`src/rtl/acc_shift_rs.sv`:
```
// -----------------------------------------------------------------------------
// acc_shift_rs -- multi-channel pipelined accumulator rescaler
//
// Takes CH signed DW-bit accumulator values per beat and, for every channel,
// arithmetic-right-shifts by the beat's shift amount (optionally rounding
// half toward +inf), then saturates the result to a signed OW-bit value.
// It sits between the MAC accumulator array and the output
// requantisation/writeback path. A saturation-event counter supports
// calibration of the shift amounts.
//
// Configuration macro:
//   ACC_SHIFT_RS_ROUND_EN  defined     : stage 1 adds 2^(sh-1) before the
//                                        shift (round-half-up), DW+1-bit path
//                          not defined : stage 1 is a pure arithmetic shift
//                                        (floor), DW-bit path
//   Pipeline depth, handshake and saturation behave the same either way.
//
// Ports:
//   clk        in   rising-edge clock
//   rst        in   synchronous active-high reset
//   m_valid    in   input beat valid
//   m_ready    out  block can accept a beat (combinational from s_ready)
//   m_data     in   CH*DW, channel i at [i*DW +: DW], signed
//   m_shift_n  in   SW, shift amount for all channels of the beat
//   s_valid    out  output beat valid (registered)
//   s_ready    in   downstream accepts
//   s_data     out  CH*OW, channel i at [i*OW +: OW], signed
//   s_sat      out  CH, per-channel saturation flag aligned with s_data
//   sat_clr    in   clears sat_cnt / sat_flag
//   sat_cnt    out  CW, saturated channel results transferred since clear
//                   (sticks at all-ones)
//   sat_flag   out  sticky: at least one saturation since clear
// -----------------------------------------------------------------------------
module acc_shift_rs #(
   parameter int CH = 2,
   parameter int DW = 22,
   parameter int OW = 16,
   parameter int SW = 3,
   parameter int CW = 16
) (
   input  logic                clk,
   input  logic                rst,
   input  logic                m_valid,
   output logic                m_ready,
   input  logic [CH*DW-1:0]    m_data,
   input  logic [SW-1:0]       m_shift_n,
   output logic                s_valid,
   input  logic                s_ready,
   output logic [CH*OW-1:0]    s_data,
   output logic [CH-1:0]       s_sat,
   input  logic                sat_clr,
   output logic [CW-1:0]       sat_cnt,
   output logic                sat_flag
);

   // Width of the shifted intermediate held between the two stages. The
   // rounding offset needs one extra bit so the addition cannot overflow.
`ifdef ACC_SHIFT_RS_ROUND_EN
   localparam int TW = DW + 1;
`else
   localparam int TW = DW;
`endif

   localparam int PW = $clog2(CH + 1);

   // Output range limits expressed at the intermediate width.
   localparam logic signed [TW-1:0] OMAX = {{(TW-OW+1){1'b0}}, {(OW-1){1'b1}}};
   localparam logic signed [TW-1:0] OMIN = {{(TW-OW+1){1'b1}}, {(OW-1){1'b0}}};

   // ---------------------------------------------------------------------
   // Arithmetic helpers
   // ---------------------------------------------------------------------

   // Shift one channel, adding half an LSB of the result first when
   // rounding is built in (so ties go toward +inf).
   function automatic logic signed [TW-1:0] shift_ch(
      input logic signed [DW-1:0] a,
      input logic        [SW-1:0] sh
   );
`ifdef ACC_SHIFT_RS_ROUND_EN
      logic signed [TW-1:0] ofs;
      logic signed [TW-1:0] r;
      ofs = '0;
      if (sh != '0) begin
         ofs = TW'(1) << (sh - 1'b1);
      end
      r = $signed({a[DW-1], a}) + ofs;
      return r >>> sh;
`else
      return a >>> sh;
`endif
   endfunction

   // Clamp a shifted value to the signed OW-bit range.
   function automatic logic [OW-1:0] sat_val(input logic signed [TW-1:0] t);
      if (t > OMAX) begin
         return OMAX[OW-1:0];
      end else if (t < OMIN) begin
         return OMIN[OW-1:0];
      end else begin
         return t[OW-1:0];
      end
   endfunction

   function automatic logic sat_hit(input logic signed [TW-1:0] t);
      return (t > OMAX) || (t < OMIN);
   endfunction

   function automatic logic [PW-1:0] popcnt(input logic [CH-1:0] f);
      logic [PW-1:0] p;
      p = '0;
      for (int i = 0; i < CH; i++) begin
         p = p + PW'(f[i]);
      end
      return p;
   endfunction

   // Counter increment that sticks at all-ones instead of wrapping.
   function automatic logic [CW-1:0] cnt_add(
      input logic [CW-1:0] c,
      input logic [PW-1:0] p
   );
      logic [CW:0] s;
      s = {1'b0, c} + (CW+1)'(p);
      return s[CW] ? {CW{1'b1}} : s[CW-1:0];
   endfunction

   // ---------------------------------------------------------------------
   // State
   // ---------------------------------------------------------------------
   logic                v_p1_q, v_p1_d;
   logic [CH*TW-1:0]    t_p1_q, t_p1_d;
   logic                v_p2_q, v_p2_d;
   logic [CH*OW-1:0]    dat_p2_q, dat_p2_d;
   logic [CH-1:0]       sat_p2_q, sat_p2_d;
   logic [CW-1:0]       sat_cnt_q, sat_cnt_d;
   logic                sat_flag_q, sat_flag_d;

   logic                ld_p1, ld_p2, acc, xfer;
   logic [PW-1:0]       pc_p2;

   // Stage 2 advances whenever its slot is empty or being drained; stage 1
   // advances whenever its slot is empty or moving into stage 2. This gives
   // full throughput and a ready that looks through both stages.
   assign ld_p2   = !v_p2_q || s_ready;
   assign ld_p1   = !v_p1_q || ld_p2;
   assign acc     = m_valid && ld_p1;
   assign xfer    = v_p2_q && s_ready;
   assign pc_p2   = popcnt(sat_p2_q);

   assign m_ready  = ld_p1;
   assign s_valid  = v_p2_q;
   assign s_data   = dat_p2_q;
   assign s_sat    = sat_p2_q;
   assign sat_cnt  = sat_cnt_q;
   assign sat_flag = sat_flag_q;

   // ---- stage 1: rounding offset + arithmetic shift ----
   always_comb begin
      v_p1_d = v_p1_q;
      t_p1_d = t_p1_q;
      if (ld_p1) begin
         v_p1_d = m_valid;
      end
      if (acc) begin
         for (int i = 0; i < CH; i++) begin
            t_p1_d[i*TW +: TW] = shift_ch(m_data[i*DW +: DW], m_shift_n);
         end
      end
   end

   // ---- stage 2: saturation to OW bits ----
   always_comb begin
      v_p2_d   = v_p2_q;
      dat_p2_d = dat_p2_q;
      sat_p2_d = sat_p2_q;
      if (ld_p2) begin
         v_p2_d = v_p1_q;
         if (v_p1_q) begin
            for (int i = 0; i < CH; i++) begin
               dat_p2_d[i*OW +: OW] = sat_val(t_p1_q[i*TW +: TW]);
               sat_p2_d[i]          = sat_hit(t_p1_q[i*TW +: TW]);
            end
         end
      end
   end

   // ---- saturation statistics on output transfers ----
   // A clear in the same cycle as a transfer still accounts for that
   // transfer, so no saturation event is lost across the clear.
   always_comb begin
      sat_cnt_d  = sat_cnt_q;
      sat_flag_d = sat_flag_q;
      if (sat_clr) begin
         sat_cnt_d  = xfer ? CW'(pc_p2) : '0;
         sat_flag_d = xfer && (pc_p2 != '0);
      end else if (xfer) begin
         sat_cnt_d  = cnt_add(sat_cnt_q, pc_p2);
         sat_flag_d = sat_flag_q || (pc_p2 != '0);
      end
   end

   always_ff @(posedge clk) begin
      if (rst) begin
         v_p1_q     <= 1'b0;
         t_p1_q     <= '0;
         v_p2_q     <= 1'b0;
         dat_p2_q   <= '0;
         sat_p2_q   <= '0;
         sat_cnt_q  <= '0;
         sat_flag_q <= 1'b0;
      end else begin
         v_p1_q     <= v_p1_d;
         t_p1_q     <= t_p1_d;
         v_p2_q     <= v_p2_d;
         dat_p2_q   <= dat_p2_d;
         sat_p2_q   <= sat_p2_d;
         sat_cnt_q  <= sat_cnt_d;
         sat_flag_q <= sat_flag_d;
      end
   end

endmodule

```
`config.mk`:
```
export PLATFORM = ihp-sg13g2
export DESIGN_NAME = acc_shift_rs
export DESIGN_NICKNAME = d
export VERILOG_FILES = /design/src/rtl/acc_shift_rs.sv
export SDC_FILE = /design/constraint.sdc
export NUM_CORES = 1
export LEC_CHECK = 0
export ABC_AREA = 1
export ABC_CLOCK_PERIOD_IN_PS = 2250
export BUFFER_PORTS_ARGS = -buffer_cell sg13g2_buf_2
export CAP_MARGIN = 5
export CORE_MARGIN = 35
export CORE_UTILIZATION = 50
export CTS_BUF_LIST = sg13g2_buf_4 sg13g2_buf_8
export CTS_CLUSTER_DIAMETER = 60
export DETAILED_ROUTE_END_ITERATION = 10
export PLACE_DENSITY = 0.75
export SETUP_SLACK_MARGIN = 0.5
export SYNTH_ARGS = -nofsm -noshare
export SYNTH_HDL_FRONTEND = slang
export SYNTH_SLANG_ARGS = --single-unit
```
`constraint.sdc`:
```
create_clock -name clk -period 2.25 [get_ports clk]
set_clock_uncertainty 0.1 [all_clocks]
set_input_delay 0.3375 -clock clk [delete_from_list [all_inputs] [get_ports clk]]
set_output_delay 0.3375 -clock clk [all_outputs]
set_load 0.03 [all_outputs]
```
Word-level counts from Yosys, hierarchy flattened
Index checks and enable logic that the tools add are counted.
{"block": "word_totals", "regBits": 97, "inputBits": 52, "out_inout_bits": 53, "elab_cells": 38}
{"block": "op_classes", "addsub": 2, "magnitude_cmp": 4, "shift": 2, "muxes": 10, "reduce_logical": 13}
{"op": "2-to-1 mux 16 bit", "count": 7}
{"op": "greater-than comparator 22 x 16 -> 1 bit (second input constant)", "count": 2}
{"op": "< comparator 22 x 16 -> 1 bit (second input constant)", "count": 2}
{"op": ">>> shifter 22 x 3 -> 22 bit", "count": 2}
{"op": "adder 16 x 2 -> 17 bit", "count": 1}
{"op": "logical OR 1 bit", "count": 5}
{"op": "nonzero test 2 bit", "count": 2}
{"op": "logical AND 1 bit", "count": 3}
{"op": "adder 1 x 1 -> 2 bit", "count": 1}
{"op": "logical NOT 1 bit", "count": 2}
{"op": "2-to-1 mux 1 bit", "count": 2}
{"op": "2-to-1 mux 2 bit", "count": 1}
{"op": "AND reduction 2 bit", "count": 1}

Longest topological paths before layout
Gate-level depths: netlist of run 1.
{"block": "depth", "ltp_word": 5, "ltp_mapped": 14, "depth_no_buf": 13}

Worst setup path after synthesis of run 1
No wires, ideal clock.
{"block": "synth_path", "path_kind": "flip-flop to flip-flop", "startpoint": "register sat_cnt_q[0], in the netlist sat_cnt[0]", "endpoint": "register sat_cnt_q[11], in the netlist sat_cnt[11]", "setup_ns": 0.127, "arrival_ns": 1.847, "required_ns": 2.023, "path_slack_ns": 0.176, "stages_incl_launch_ff": 15, "path_buffers": 2, "period_less_slack_ns": 2.074, "path_cell_list": "dfrbpq_1 > inv_8 > o21ai_1 > nand4_1 > nor3_2 > nand3_1 > nor3_2 > nand3_1 > nor3_2 > nand3_1 > buf_4 > buf_16 > nand2_2 > nand2_2 > a21oi_2"}
{"block": "synth_between", "elab_chain_len": 4}
{"item": "start: declaration", "line": "136", "source": "logic [CW-1:0] sat_cnt_q, sat_cnt_d;"}
{"item": "start signal: assignment", "line": "218", "source": "sat_cnt_q <= sat_cnt_d;"}
{"item": "adder 16 x 2 -> 17 bit", "line": "124", "source": "s = {1'b0, c} + (CW+1)'(p);"}
{"item": "2-to-1 mux 16 bit", "line": "125", "source": "return s[CW] ? {CW{1'b1}} : s[CW-1:0];"}
{"item": "2-to-1 mux 16 bit", "line": "197", "source": "end else if (xfer) begin"}
{"item": "2-to-1 mux 16 bit", "line": "194", "source": "if (sat_clr) begin"}
No other way between the ends. The select of a mux whose other input is x is not followed.
A chain may end at the register's enable or synchronous reset.

Worst setup path in the final report of run 1
{"block": "layout_path", "startpoint": "register sat_cnt_q[0], in the netlist sat_cnt[0]", "endpoint": "register sat_cnt_q[4], in the netlist sat_cnt[4]"}
Same word-level chain as after synthesis.

==> run summary, run 1 <==
The flow ran to the end, but the final reports show violations. The checks that failed: max-fanout violations. The count of input and output buffers works out to 104. At the pin with the least slew margin, the transition time is 0.4020 ns. The relative area change from synthesis to final layout was 26.15%; the total number of yosys warnings was 1. Counting buffers and inverters, the worst setup path is 21 cells deep. In this run the worst setup path begins at sat_cnt[0].

The number of unique standard cell types used by synthesis was 27; the die span in x was 212.3 um. After detailed routing, the average wire length per cell comes to 23.89 um. Setup violations remaining at the end of the flow were counted as 0.

Synthesis inferred 97 register bits. For this run, design rule violations remaining after detail routing come to 0. TritonCTS built the clock tree.

The design internal power came out at 3207 uW. The initial utilization of the core area, before any placement, comes to 52.36%. The maximum net fanout on the critical path was 2; the worst-case reg-to-reg path depth was 21.

The number of failing hold endpoints at the final stage was 0; the number of fill cells in the layout was 984. The later pin in the worst-skew pair is clocked with a latency of 0.23 ns. Entering global routing, the biggest net connects 17 pins. Final weighted congestion in routability-driven placement: 0.5426.

The setup check on the worst reg-to-reg path leaves a slack of 0.19 ns. Net switching is 19.58% of the power. Setup repair after global routing could not meet its margin everywhere. The endpoint identified for the worst register-to-register timing path is sat_cnt[4]. Dividing the final minimum period by the clock period gives 91.36%.

For this design the top-level I/O count stands at 105. In this run the number of H-tree levels came out at 4. Walking the worst path, the cells encountered are inv_8 > o21ai_1 > nand4_1 > buf_1 > buf_1 > buf_1 > buf_1 > buf_1 > buf_1 > buf_1 > buf_1 > buf_1 > buf_1 > buf_1 > buf_1 > buf_2 > buf_2 > xnor2_1 > nand2_2 > nand2_2 > a21oi_2.

Clock-pin slew was measured on the worst setup and hold paths at 0.03 ns. Of all cell types, the one taking the most synthesized area is dfrbpq_1. The iteration count of the initial detailed-routing pass was 5. The combinational share of power is 12.2%, and the top achievable clock speed is 486.5 MHz. For the final routed database, the setup TNS stands at 0 ns. The number of buffer and inverter instances along the worst setup path is 15, and the number of placement rows is 36. Detailed-route via count: 5,543.

Area share of the leading cell type in the synthesized netlist: 46.94%. After synthesis the cells add up to 0.01012 mm^2. Type of destination of the critical path: a flop. Synthesis produced 681 cells. For this design the total switching power over the nets is 781.1 uW. The deepest clock path buffer count was 2; the ratio of cells with drive above 1 in the final layout was 18.22%. The largest individual stage delay along the critical path comes from the cell dfrbpq_2. STA classifies the critical path startpoint as a flop. The tools report the number of tap instances as 0.

The repair_antennas step left the layout with diodes totalling 0. The logs give 0 for the max-slew violation total from the final report and 0 for the remaining number of nets flagged by the antenna check after routing. Global-route usage over all layers: 6.847%.

The analysis attributes to cell leakage a power of 0.4801 uW. On the worst path, the slowest cell contributes a delay of 0.22 ns. The time the worst path needs with I/O delays and setup was 2.056 ns; the overall die height was 212.3 um. In this run, CTS created clock tree buffers numbering 17.

The die covers 0.04507 mm^2. The logs give 0.1004 ns for the minimum setup slack after placement and 0 for the final global-route overflow total. The end point of the critical path was sat_cnt[4].

In this design, the critical path's most frequently occurring cell is buf_1. In this run the clock root is driven by a buf_8. The clock network accounts for 25.2% of the total power. Dividing the detail-routed via count by the number of cells gives 5.610. The run gives 97 as the number of clock sinks.

Family with the most delay on the worst path: buffers and inverters. At the worst endpoint, the arrival time is 2.06 ns. The final layout contains routed wiring with a total length of 23,610 um.

For the max-capacitance violation count, the log shows 0. Peak supply drop: 4754 uV. The logs give 0.1944 ns for the final worst-path setup slack and 62.7% for the sequential share of power. The core region is 0.01933 mm^2.

The first global-routing pass estimated 35,930 um of wire. At the worst endpoint, the required time is 2.25 ns. The number of antenna violations at the first check in global routing was 0. The post-detailed-placement half-perimeter wirelength came out at 18,750 um. After synthesis, flip-flops and latches occupy 46.94% of the total area. The tools report the via count of the first global-routing pass as 5,562. The power density over the cells works out to 312.3 mW/mm^2. Beginning of the worst register-to-register path: sat_cnt[0].

Sorting the synthesized cells by area gives the leading types as dfrbpq_1 47%, o21ai_1 9.1%, a21oi_1 8.4%, nand2_1 8.1%, buf_1 3.2%. The type of the setup path with the least slack was reg2reg. For the number of max-fanout violations in the final report, the log shows 1.

The worst hold path belongs to the class in2reg. For this block, the initial DRC count from the detailed router was 317. Each instance of the synthesized netlist takes up on average 14.87 um^2. The headroom to the max-slew limit came out at 83.97%. The logs give 0 for the quantity of hold-fixing buffers added after cts and 1,027 for the net count of the finished layout.
## cells in the final DEF (no fill, tap or decap), drive strengths merged
cell type,Yosys,routed
nand2,133,133
buf,50,246
nand3,5,5
xnor2,9,9
inv,52,67
nor4,3,3
o21ai,102,102
nand2b,36,36
xor2,1,1
a221oi,22,22
tiehi,1,97
nand3b,1,1
nor3,6,6
nand4,2,2
mux2,16,16
a22oi,21,21
dfrbpq,97,97
a21oi,104,104
nor2,20,20
## registers in the layout, indices dropped and copies added, names as in the netlist
| register | flops |
|---|---|
| s_data | 32 |
| s_sat | 2 |
| s_valid | 1 |
| sat_cnt | 16 |
| sat_flag | 1 |
| t_p1_q | 44 |
| v_p1_q | 1 |
## routing by layer
| layer | wire [um] | track usage (%) | part of all wire [%] | vias to the layer above |
|---|---|---|---|---|
| Metal5 | 0 | 0 | 0 | - |
| Metal4 | 731 | 0.09557 | 3.1 | 0 |
| Metal3 | 11270 | 11.74 | 48 | 164 |
| Metal2 | 11600 | 15.96 | 49 | 2471 |
| Metal1 | - | - | - | 2908 |
## final cells by class
| class | instances | area (um^2) | area share [%] |
|---|---|---|---|
| Tie cell | 97 | 704.0 | 5.512 |
| Sequential cell | 97 | 4757 | 37.25 |
| Multi-Input combinational cell | 481 | 4636 | 36.30 |
| Clock buffer | 17 | 401.0 | 3.140 |
| Inverter | 52 | 299.4 | 2.344 |
| Clock inverter | 15 | 81.65 | 0.6393 |
| Timing Repair Buffer | 229 | 1892 | 14.82 |
## worst min-delay path by stage
stage,from,end,cells past startpoint
after floorplan,t_p1_q[21],t_p1_q[21],2
after global placement,s_data[15],s_data[15],2
after detailed placement,s_data[15],s_data[15],2
after CTS,sat_clr,sat_cnt[15],2
after global routing,sat_clr,sat_cnt[15],2
final,sat_clr,sat_cnt[15],2
## cells in the mapped netlist, drive strengths merged
| cell type | count |
|---|---|
| nand4 | 2 |
| o21ai | 102 |
| nor3 | 6 |
| buf | 50 |
| a221oi | 22 |
| xor2 | 1 |
| a21oi | 104 |
| tiehi | 1 |
| nand2 | 133 |
| nand3b | 1 |
| nand3 | 5 |
| inv | 52 |
| a22oi | 21 |
| nor4 | 3 |
| nand2b | 36 |
| mux2 | 16 |
| xnor2 | 9 |
| nor2 | 20 |
| dfrbpq | 97 |
## per-stage QoR
| stage | cell area (um^2) | instances | util, % | total power [uW] | hold slack [ns] |
|---|---|---|---|---|---|
| after detailed placement | 11860 | 905 | 61.36 | 2982 | 0.1778 |
| after global placement | 11860 | 905 | 61.36 | 2966 | 0.1762 |
| after floorplan | 10830 | 777 | - | 2812 | 0.1876 |
| final | 12770 | 988 | 66.06 | 3989 | 0.1574 |
| after global routing | 12770 | 988 | 66.06 | 4136 | 0.1399 |
| after CTS | 12710 | 982 | 65.74 | 4005 | 0.1401 |
## power groups by stage
stage	clock network, uW	logic [uW]	registers (uW)
final	1000	485	2500
after CTS	1020	480	2500
after global routing	1090	539	2510
after global placement	0	447	2520
after floorplan	0	263	2550
after detailed placement	0	458	2520
## kinds of logic after synthesis
family / synth area share [%]
AOI/OAI and AO/OA: 24.40
and+or+nand+nor: 16.85
buffers and inverters: 7.438
DFF: 46.94
muxes: 2.868
xor gates and xnor gates: 1.434
other: 0.07169
## timing repair
item                       4_1_cts  5_1_grt
resized for setup               11        6
setup endpoints to repair       16       17
setup buffers                   45        6
pin swaps                       12       13
Power figures use the tool's default switching activity.
==> inputs of run 2 (changes only) <==
--- a/config.mk
+++ b/config.mk
@@ -12,7 +12,7 @@
 export CORE_MARGIN = 35
-export CORE_UTILIZATION = 50
-export CTS_BUF_LIST = sg13g2_buf_4 sg13g2_buf_8
+export CORE_UTILIZATION = 58
+export CTS_BUF_LIST = sg13g2_buf_2 sg13g2_buf_4 sg13g2_buf_8
 export CTS_CLUSTER_DIAMETER = 60
 export DETAILED_ROUTE_END_ITERATION = 10
-export PLACE_DENSITY = 0.75
+export PLACE_DENSITY = 0.85
 export SETUP_SLACK_MARGIN = 0.5
--- a/constraint.sdc
+++ b/constraint.sdc
@@ -4,2 +4,2 @@
 set_output_delay 0.3375 -clock clk [all_outputs]
-set_load 0.03 [all_outputs]
+set_load 0.01 [all_outputs]
==> run 2 against run 1 <==
The flow still finishes with violations (max-fanout violations). First-iteration DRC count shrank 2.8%. Utilization rose by 8.0 points. Total power is 1.5% lower. Global-route usage up 0.36 points. Routed wire length fell by 1.2%. Final cell count fell by 3.0%. Via count shrank 0.92%. Clock power is essentially flat. Sequential power hardly changed. Sequential share of layout area increased by 0.62 points. Worst hold slack worse by 0.082 ns. Critical path type unchanged. Largest power group unchanged.
==> run summary, run 2 (synthesis gave the netlist of run 1 again) <==
The run finished, with violations left. Violated checks: max-fanout violations (unchanged). The quantity of hold-fixing buffers added after cts is 0 (unchanged), and the detailed-route via count is 5,492 (was 5,543). Cell area after placement: 0.01187 mm^2 (was 0.01186 mm^2). The wire length on Metal2 was 11,600 um (about the same); the time the worst path needs with I/O delays and setup was 2.035 ns (was 2.056 ns).

The final worst-path cycle share came out at 90.45% (was 91.36%). The total design power is 3930 uW (was 3989 uW). The peak supply drop is 5170 uV (was 4754 uV), and the source-to-sink clock delay at the later pin of the worst-skew pair is 0.33 ns (was 0.23 ns).

The largest stage delay on the critical path is 0.22 ns (about the same). The static power due to leakage is 0.3558 uW (was 0.4801 uW). The top achievable clock speed is 491.4 MHz (was 486.5 MHz), and the slew at the pin closest to its max-slew limit is 0.3841 ns (was 0.4020 ns). The tools report the final weighted congestion in routability-driven placement as 0.5727 (was 0.5426). The tools report the type of destination of the critical path as a flop (unchanged). For the number of instances in the placed design, the log shows 907 (was 905).

The cell depth of the worst min-delay path is 2 (unchanged). The number of tap instances came out at 0 (unchanged). Most frequent standard cell in the layout excluding fill and tap cells: nand2_1 (was buf_2). The tools report the H-tree depth as 4 (unchanged). Commonest cells after routing, fill and taps aside: 112 x nand2_1, 107 x buf_2, 102 x o21ai_1 (was 114 x buf_2, 113 x buf_1, 109 x nand2_1). The hold path startpoint was sat_clr (unchanged). Critical-path cell with the highest stage delay: dfrbpq_2 (unchanged). Setup repair after global routing could not meet its margin everywhere.

Number of fill cells in the layout: 738 (was 984). The power density over the cells was 312.9 mW/mm^2 (was 312.3 mW/mm^2); the die span in x was 202.1 um (was 212.3 um). The startpoint type of the worst setup path was a flop (unchanged).

The post-detailed-placement half-perimeter wirelength is 18,480 um (was 18,750 um). The number of max-fanout violations in the final report is 1 (unchanged). The beginning of the worst register-to-register path is sat_cnt[0] (unchanged).

The run gives 5,526 (was 5,562) as the via count of the first global-routing pass. The logs give 0 (unchanged) for the count of unresolved DRC violations after routing and 97 (unchanged) for the number of clock sinks. For the number of failing hold endpoints at the final stage, the log shows 0 (unchanged). Ratio of cells with drive above 1 in the final layout: 18.06% (was 18.22%). The register ranked first by flip-flop count was t_p1_q (unchanged). The tools report the number of placement rows as 34 (was 36). The internal reg-to-reg setup slack was 0.21 ns (was 0.19 ns).

The final setup violation count was 0 (unchanged); the routed wire length per instance was 24.34 um (was 23.89 um). The post-route core utilization is 74.05% (was 66.06%), and the final global-route overflow total is 0 (unchanged). The type of the setup path with the least slack was reg2reg (unchanged). Master cell of the clock root buffer: buf_4 (was buf_8).

The total CTS buffers is 17 (unchanged), and the final non-filler cell area is 0.01256 mm^2 (was 0.01277 mm^2). The overall die height came out at 202.1 um (was 212.3 um). The run gives 0.01696 mm^2 (was 0.01933 mm^2) as the area of the core region. The worst path required time is 2.35 ns (was 2.25 ns). The number of flip-flops under the largest register name works out to 44 (unchanged). The worst-case reg-to-reg path depth came out at 14 (was 21). The logs give 0 (unchanged) for the count of inserted antenna diode cells and 17 (unchanged) for the largest net degree at the start of global routing.

The run gives 0 (unchanged) as the max-slew violation total from the final report. The run gives 4 (was 5) as the iteration count of the initial detailed-routing pass. Top layer used by detailed routing: Metal4 (unchanged). The register clock-pin slew on the reported worst setup and hold paths is 0.04 ns (was 0.03 ns), and the global-route wire length before repair is 35,060 um (was 35,930 um). The reg-to-reg endpoint was sat_cnt[10] (was sat_cnt[4]).

The tools report the deepest clock path buffer count as 2 (unchanged). The tools report the filler-free cell count of the finished design as 958 (was 988). The via count normalized by instance count is 5.733 (was 5.610). The number of design-rule violations left by the first detailed-router iteration is 308 (was 317). Arrival time at the worst endpoint: 2.14 ns (was 2.06 ns). The remaining number of nets flagged by the antenna check after routing was 0 (unchanged); the die footprint was 0.04085 mm^2 (was 0.04507 mm^2). The count of input and output buffers works out to 104 (unchanged).

Cell-by-cell trace of the critical path: inv_8 > o21ai_1 > nand4_1 > nor3_2 > nand3_1 > nor3_2 > nand3_1 > nor3_2 > nand3_1 > buf_2 > buf_8 > nand2_2 > nand2_2 > a21oi_2 (was inv_8 > o21ai_1 > nand4_1 > buf_1 > buf_1 > buf_1 > buf_1 > buf_1 > buf_1 > buf_1 > buf_1 > buf_1 > buf_1 > buf_1 > buf_1 > buf_2 > buf_2 > xnor2_1 > nand2_2 > nand2_2 > a21oi_2). The routed length on Metal3 came out at 11,050 um (was 11,270 um). The terminating pin of the worst hold path is sat_cnt[15] (unchanged). Number of antenna violations at the first check in global routing: 0 (unchanged). Family with the most delay on the worst path: simple AND/OR/NAND/NOR gates (was buffers and inverters).

Number of buffer and inverter instances along the worst setup path: 3 (was 15). The effective utilization at floorplan came out at 59.68% (was 52.36%). The relative area change from synthesis to final layout is 24.09% (was 26.15%). TritonCTS built the clock tree. The final setup TNS was 0 ns (unchanged); the net count of the finished layout was 997 (was 1,027). The total length of routed wires is 23,320 um (was 23,610 um), and the max-capacitance violation count is 0 (unchanged).

The tools report the Metal4 wire length as 668 um (was 731 um). The number of top-level design ports is 105 (unchanged), and the maximum net fanout on the critical path is 8 (was 2). Headroom to the max-slew limit: 84.68% (was 83.97%). Global-route usage over all layers: 7.204% (was 6.847%). Type of the worst min-delay path: in2reg (unchanged).
## run 2: cell count changes in the layout (fill, tap and decap cells not counted), sizes merged
| cell | change |
|---|---|
| buf | -30 |
## run 2: worst max path at each step
stage,depth (start not counted),end,startpoint
floorplan,14,sat_cnt[11],sat_cnt[0]
detailed placement,13,sat_cnt[11],sat_cnt[0]
CTS,14,sat_cnt[10],s_sat[0]
finish,14,sat_cnt[10],sat_cnt[0]
global route,14,sat_cnt[10],s_sat[0]
global placement,13,sat_cnt[10],sat_cnt[0]
## run 2: what timing repair did
item,CTS,global route
pin swaps,6,11
setup buffers,15,4
endpoints found under the setup margin,16,16
gates resized for setup,4,13
endpoints found under the hold margin,0,0
cloned,0,0
## run 2: final cells by class
cell class	instances	area, um^2	share of cell area, %
Clock buffer	17	391.9	3.120
Clock inverter	15	81.65	0.6499
Inverter	52	308.4	2.455
Multi-Input combinational cell	481	4648	37.00
Sequential cell	97	4757	37.87
Tie cell	97	704.0	5.604
Timing Repair Buffer	199	1671	13.30
## run 2: routing by layer
layer	global-route usage, %	vias to the layer above
Metal1	-	2848
Metal2	16.75	2502
Metal3	12.48	142
Metal4	0	0
Metal5	0	-
## run 2: power breakdown
part	internal [uW]	switching [uW]	total, uW
combinational	164	277	442
clock	556	434	990
sequential	2460	41.6	2500
total	3180	753	3930
## run 2: through the flow
| stage | hold slack, ns | worst slack [ns] |
|---|---|---|
| 4_1_cts | 0.06323 | 0.3387 |
| 5_1_grt | 0.04674 | 0.1314 |
| 3_5_place_dp | 0.1960 | 0.05845 |
| 3_3_place_gp | 0.1793 | 0.1707 |
| 2_1_floorplan | 0.1876 | 0.2930 |
| 6_report | 0.07561 | 0.2148 |
==> inputs of run 3 (changes only) <==
- ABC_AREA: 1 -> default
==> run 3 against run 2 <==
The flow still finishes with violations (max-fanout violations). Flip-flop and latch count is the same. Utilization shrank 0.96 points. Non-clock buffer count shrank 35. Via count shrank 8.0%. Count of clock-buffer cells in the layout is the same. Cell area shrank 0.58%. Area after synthesis grew 2.0%. Total power grew 1.1%. Sequential share of layout area grew 0.18 points. Routed wire length shrank 6.2%. Largest cell class is now multi-input combinational cells.
==> run summary, run 3 <==
The run finished, with violations left. Violated checks: max-fanout violations (unchanged). The register ranked first by flip-flop count is t_p1_q (unchanged). The routed wire length per instance was 25.06 um (was 24.34 um); the final weighted congestion in routability-driven placement was 0.5658 (was 0.5727). Post-detailed-placement half-perimeter wirelength: 18,110 um (was 18,480 um).

The tools report the max-slew violation total from the final report as 0 (unchanged). The cell taking the most area after synthesis is dfrbpq_1 (unchanged). For the quantity of hold-fixing buffers added after cts, the log shows 0 (unchanged).

The master cell of the clock root buffer is buf_4 (unchanged). Setup repair after global routing left no endpoint under its margin. The run gives 0 (unchanged) as the number of antenna violations at the first check in global routing.

The worst hold-check slack was 0.08949 ns (was 0.07561 ns); the number of failing hold endpoints at the final stage was 0 (unchanged). For the final setup violation count, the log shows 0 (unchanged). TritonCTS built the clock tree. Number of flip-flops under the largest register name: 44 (unchanged).

The worst-case reg-to-reg path depth is 6 (was 14). The flip-flop and latch count after synthesis was 97 (unchanged); the die footprint was 0.04139 mm^2 (was 0.04085 mm^2). The synthesized cell area was 0.01033 mm^2 (was 0.01012 mm^2); the iteration count of the initial detailed-routing pass was 4 (unchanged). The run gives 635.0 MHz (was 491.4 MHz) as the top achievable clock speed. The die span in x came out at 203.5 um (was 202.1 um). For the largest net degree at the start of global routing, the log shows 17 (unchanged).

The number of placement rows was 34 (unchanged); the global-route usage over all layers was 6.838% (was 7.204%). The logs give 0.33 ns (about the same) for the source-to-sink clock delay at the later pin of the worst-skew pair and 260 (was 308) for the number of design-rule violations left by the first detailed-router iteration. The tools report the timing startpoint of the critical path as s_sat[0] (was sat_cnt[0]). The net count of the finished layout came out at 912 (was 997).

The slew at the pin closest to its max-slew limit is 0.4672 ns (was 0.3841 ns), and the time the worst path needs with I/O delays and setup is 1.575 ns (was 2.035 ns). Worst path required time: 2.33 ns (was 2.35 ns). The tools report the remaining number of nets flagged by the antenna check after routing as 0 (unchanged). The count of input and output buffers is 104 (unchanged), and the max-capacitance violation count is 0 (unchanged).

The arrival time at the worst endpoint is 1.66 ns (was 2.14 ns), and the deepest clock path buffer count is 2 (unchanged). The beginning of the worst register-to-register path is s_sat[0] (was sat_cnt[0]). The maximum net fanout on the critical path works out to 8 (unchanged). The per-instance average area after synthesis was 16.34 um^2 (was 14.87 um^2); the detailed-route via count was 5,052 (was 5,492). The tools report the number of top-level design ports as 105 (unchanged).

For the headroom to the max-slew limit, the log shows 81.37% (was 84.68%). The number of clock sinks is 97 (unchanged), and the number of max-fanout violations in the final report is 1 (unchanged). Overall die height: 203.5 um (was 202.1 um). The total CTS buffers came out at 17 (unchanged). Largest cells by area after synthesis: dfrbpq_1 46%, mux2_1 17%, a21oi_1 7.8%, o21ai_1 6.8%, nand2_1 4.4% (was dfrbpq_1 47%, o21ai_1 9.1%, a21oi_1 8.4%, nand2_1 8.1%, buf_1 3.2%).

The total number of yosys warnings came out at 1 (unchanged). The logs give 0 ns (unchanged) for the final setup TNS and 0 (unchanged) for the final global-route overflow total. The H-tree depth is 4 (unchanged). Most frequent standard cell in the layout excluding fill and tap cells: buf_2 (was nand2_1).

The hold path startpoint was m_valid (was sat_clr). The via count normalized by instance count came out at 5.787 (was 5.733). The relative area change from synthesis to final layout was 20.92% (was 24.09%); the portion of the post-synthesis area used by sequential elements was 46.00% (was 46.94%). Area of the core region: 0.01709 mm^2 (was 0.01696 mm^2). The number of tap instances is 0 (unchanged), and the register clock-pin slew on the reported worst setup and hold paths is 0.04 ns (about the same). The type of the worst min-delay path was in2reg (unchanged). The number of gates given a new drive strength after cts came out at 0 (was 4). The area share of the leading cell type in the synthesized netlist came out at 46.00% (was 46.94%). The most used flip-flop cell after synthesis was dfrbpq_1 (unchanged). The post-CTS setup repair buffer count was 0 (was 15). The peak supply drop is 4237 uV (was 5170 uV).

The number of unique standard cell types used by synthesis is 27 (unchanged), and the global-route wire length before repair is 33,610 um (was 35,060 um). The type of the setup path with the least slack is reg2reg (unchanged). The cell depth of the worst min-delay path came out at 3 (was 2). The final worst-path cycle share is 69.99% (was 90.45%), and the ratio of cells with drive above 1 in the final layout is 14.20% (was 18.06%).

For the effective utilization at floorplan, the log shows 60.45% (was 59.68%). The power density over the cells is 318.1 mW/mm^2 (was 312.9 mW/mm^2). Most frequent cells after synthesis: 98 x mux2_1, 97 x dfrbpq_1, 89 x a21oi_1, 77 x o21ai_1, 63 x nand2_1 (was 113 x nand2_1, 102 x o21ai_1, 97 x dfrbpq_1, 94 x a21oi_1, 51 x inv_1). The total length of routed wires is 21,880 um (was 23,320 um), and the count of inserted antenna diode cells is 0 (unchanged). The synthesized instance count was 632 (was 681).

The run gives 0.3530 uW (was 0.3558 uW) as the static power due to leakage. The cell with the most instances after synthesis is mux2_1 (was nand2_1). The startpoint type of the worst setup path was a flop (unchanged). The via count of the first global-routing pass is 5,193 (was 5,526), and the count of unresolved DRC violations after routing is 0 (unchanged). Commonest cells after routing, fill and taps aside: 105 x buf_2, 98 x mux2_1, 97 x dfrbpq_1, 97 x tiehi, 89 x a21oi_1 (was 112 x nand2_1, 107 x buf_2, 102 x o21ai_1). The type of destination of the critical path is a flop (unchanged).
## run 3: through the flow
| stage | std cells | area [um^2] | setup slack [ns] | utilization (%) | power (uW) |
|---|---|---|---|---|---|
| 6_report | 873 | 12490 | 0.6753 | 73.09 | 3973 |
| 5_1_grt | 873 | 12490 | 0.5433 | 73.09 | 4107 |
| 4_1_cts | 873 | 12490 | 0.7120 | 73.09 | 3988 |
| 3_5_place_dp | 841 | 12020 | 0.4945 | 70.32 | 3006 |
| 3_3_place_gp | 841 | 12020 | 0.5829 | 70.32 | 2985 |
| 2_1_floorplan | 728 | 11030 | 0.7725 | - | 2842 |
## run 3: final timing paths
path	slack, ns	end
worst max-delay path	0.68	sat_cnt[13]
worst min-delay path	0.09	v_p1_q
worst max register to register	0.68	sat_cnt[13]
worst min register to register	0.19	s_data[12]
## run 3: per-layer routing
| layer | vias to the layer above | global-route usage, % | wire [um] | part of all wire [%] |
|---|---|---|---|---|
| Metal5 | - | 0 | 0 | 0 |
| Metal4 | 0 | 0 | 443 | 2.0 |
| Metal3 | 102 | 11.79 | 10450 | 48 |
| Metal2 | 2283 | 15.92 | 10990 | 50 |
| Metal1 | 2667 | - | - | - |
## run 3: layout make-up
type	instances	area [um^2]
clock inverter	15	81.65
sequential	97	4752
tie	97	704.0
inverter	14	76.20
multi-input combinational	469	5104
timing repair buffer	164	1381
fill	813	4598
clock buffer	17	391.9
## run 3: critical path, cell delays in order, from the launching register on
cell      delay (ns)
dfrbpq_1        0.28
o21ai_1         0.15
a21o_1          0.25
nor4_2          0.19
buf_1           0.18
nand3_1         0.11
a221oi_1        0.17
## run 3: kinds of logic (layout without fill, tap and decap cells)
logic type      Yosys count  in the layout  share of synthesized area, %
xor+xnor                  1              1                        0.1405
simple gates            196            196                         15.93
mux                     100            100                         17.95
compound gates          172            172                         15.39
buf+inv                  65            210                         4.514
other cells               1             97                       0.07026
flops                    97             97                         46.00
## run 3: report_power, final
part,switching (uW),internal [uW],total (uW)
clock network,430,556,986
logic,264,220,484
registers,44.8,2460,2500
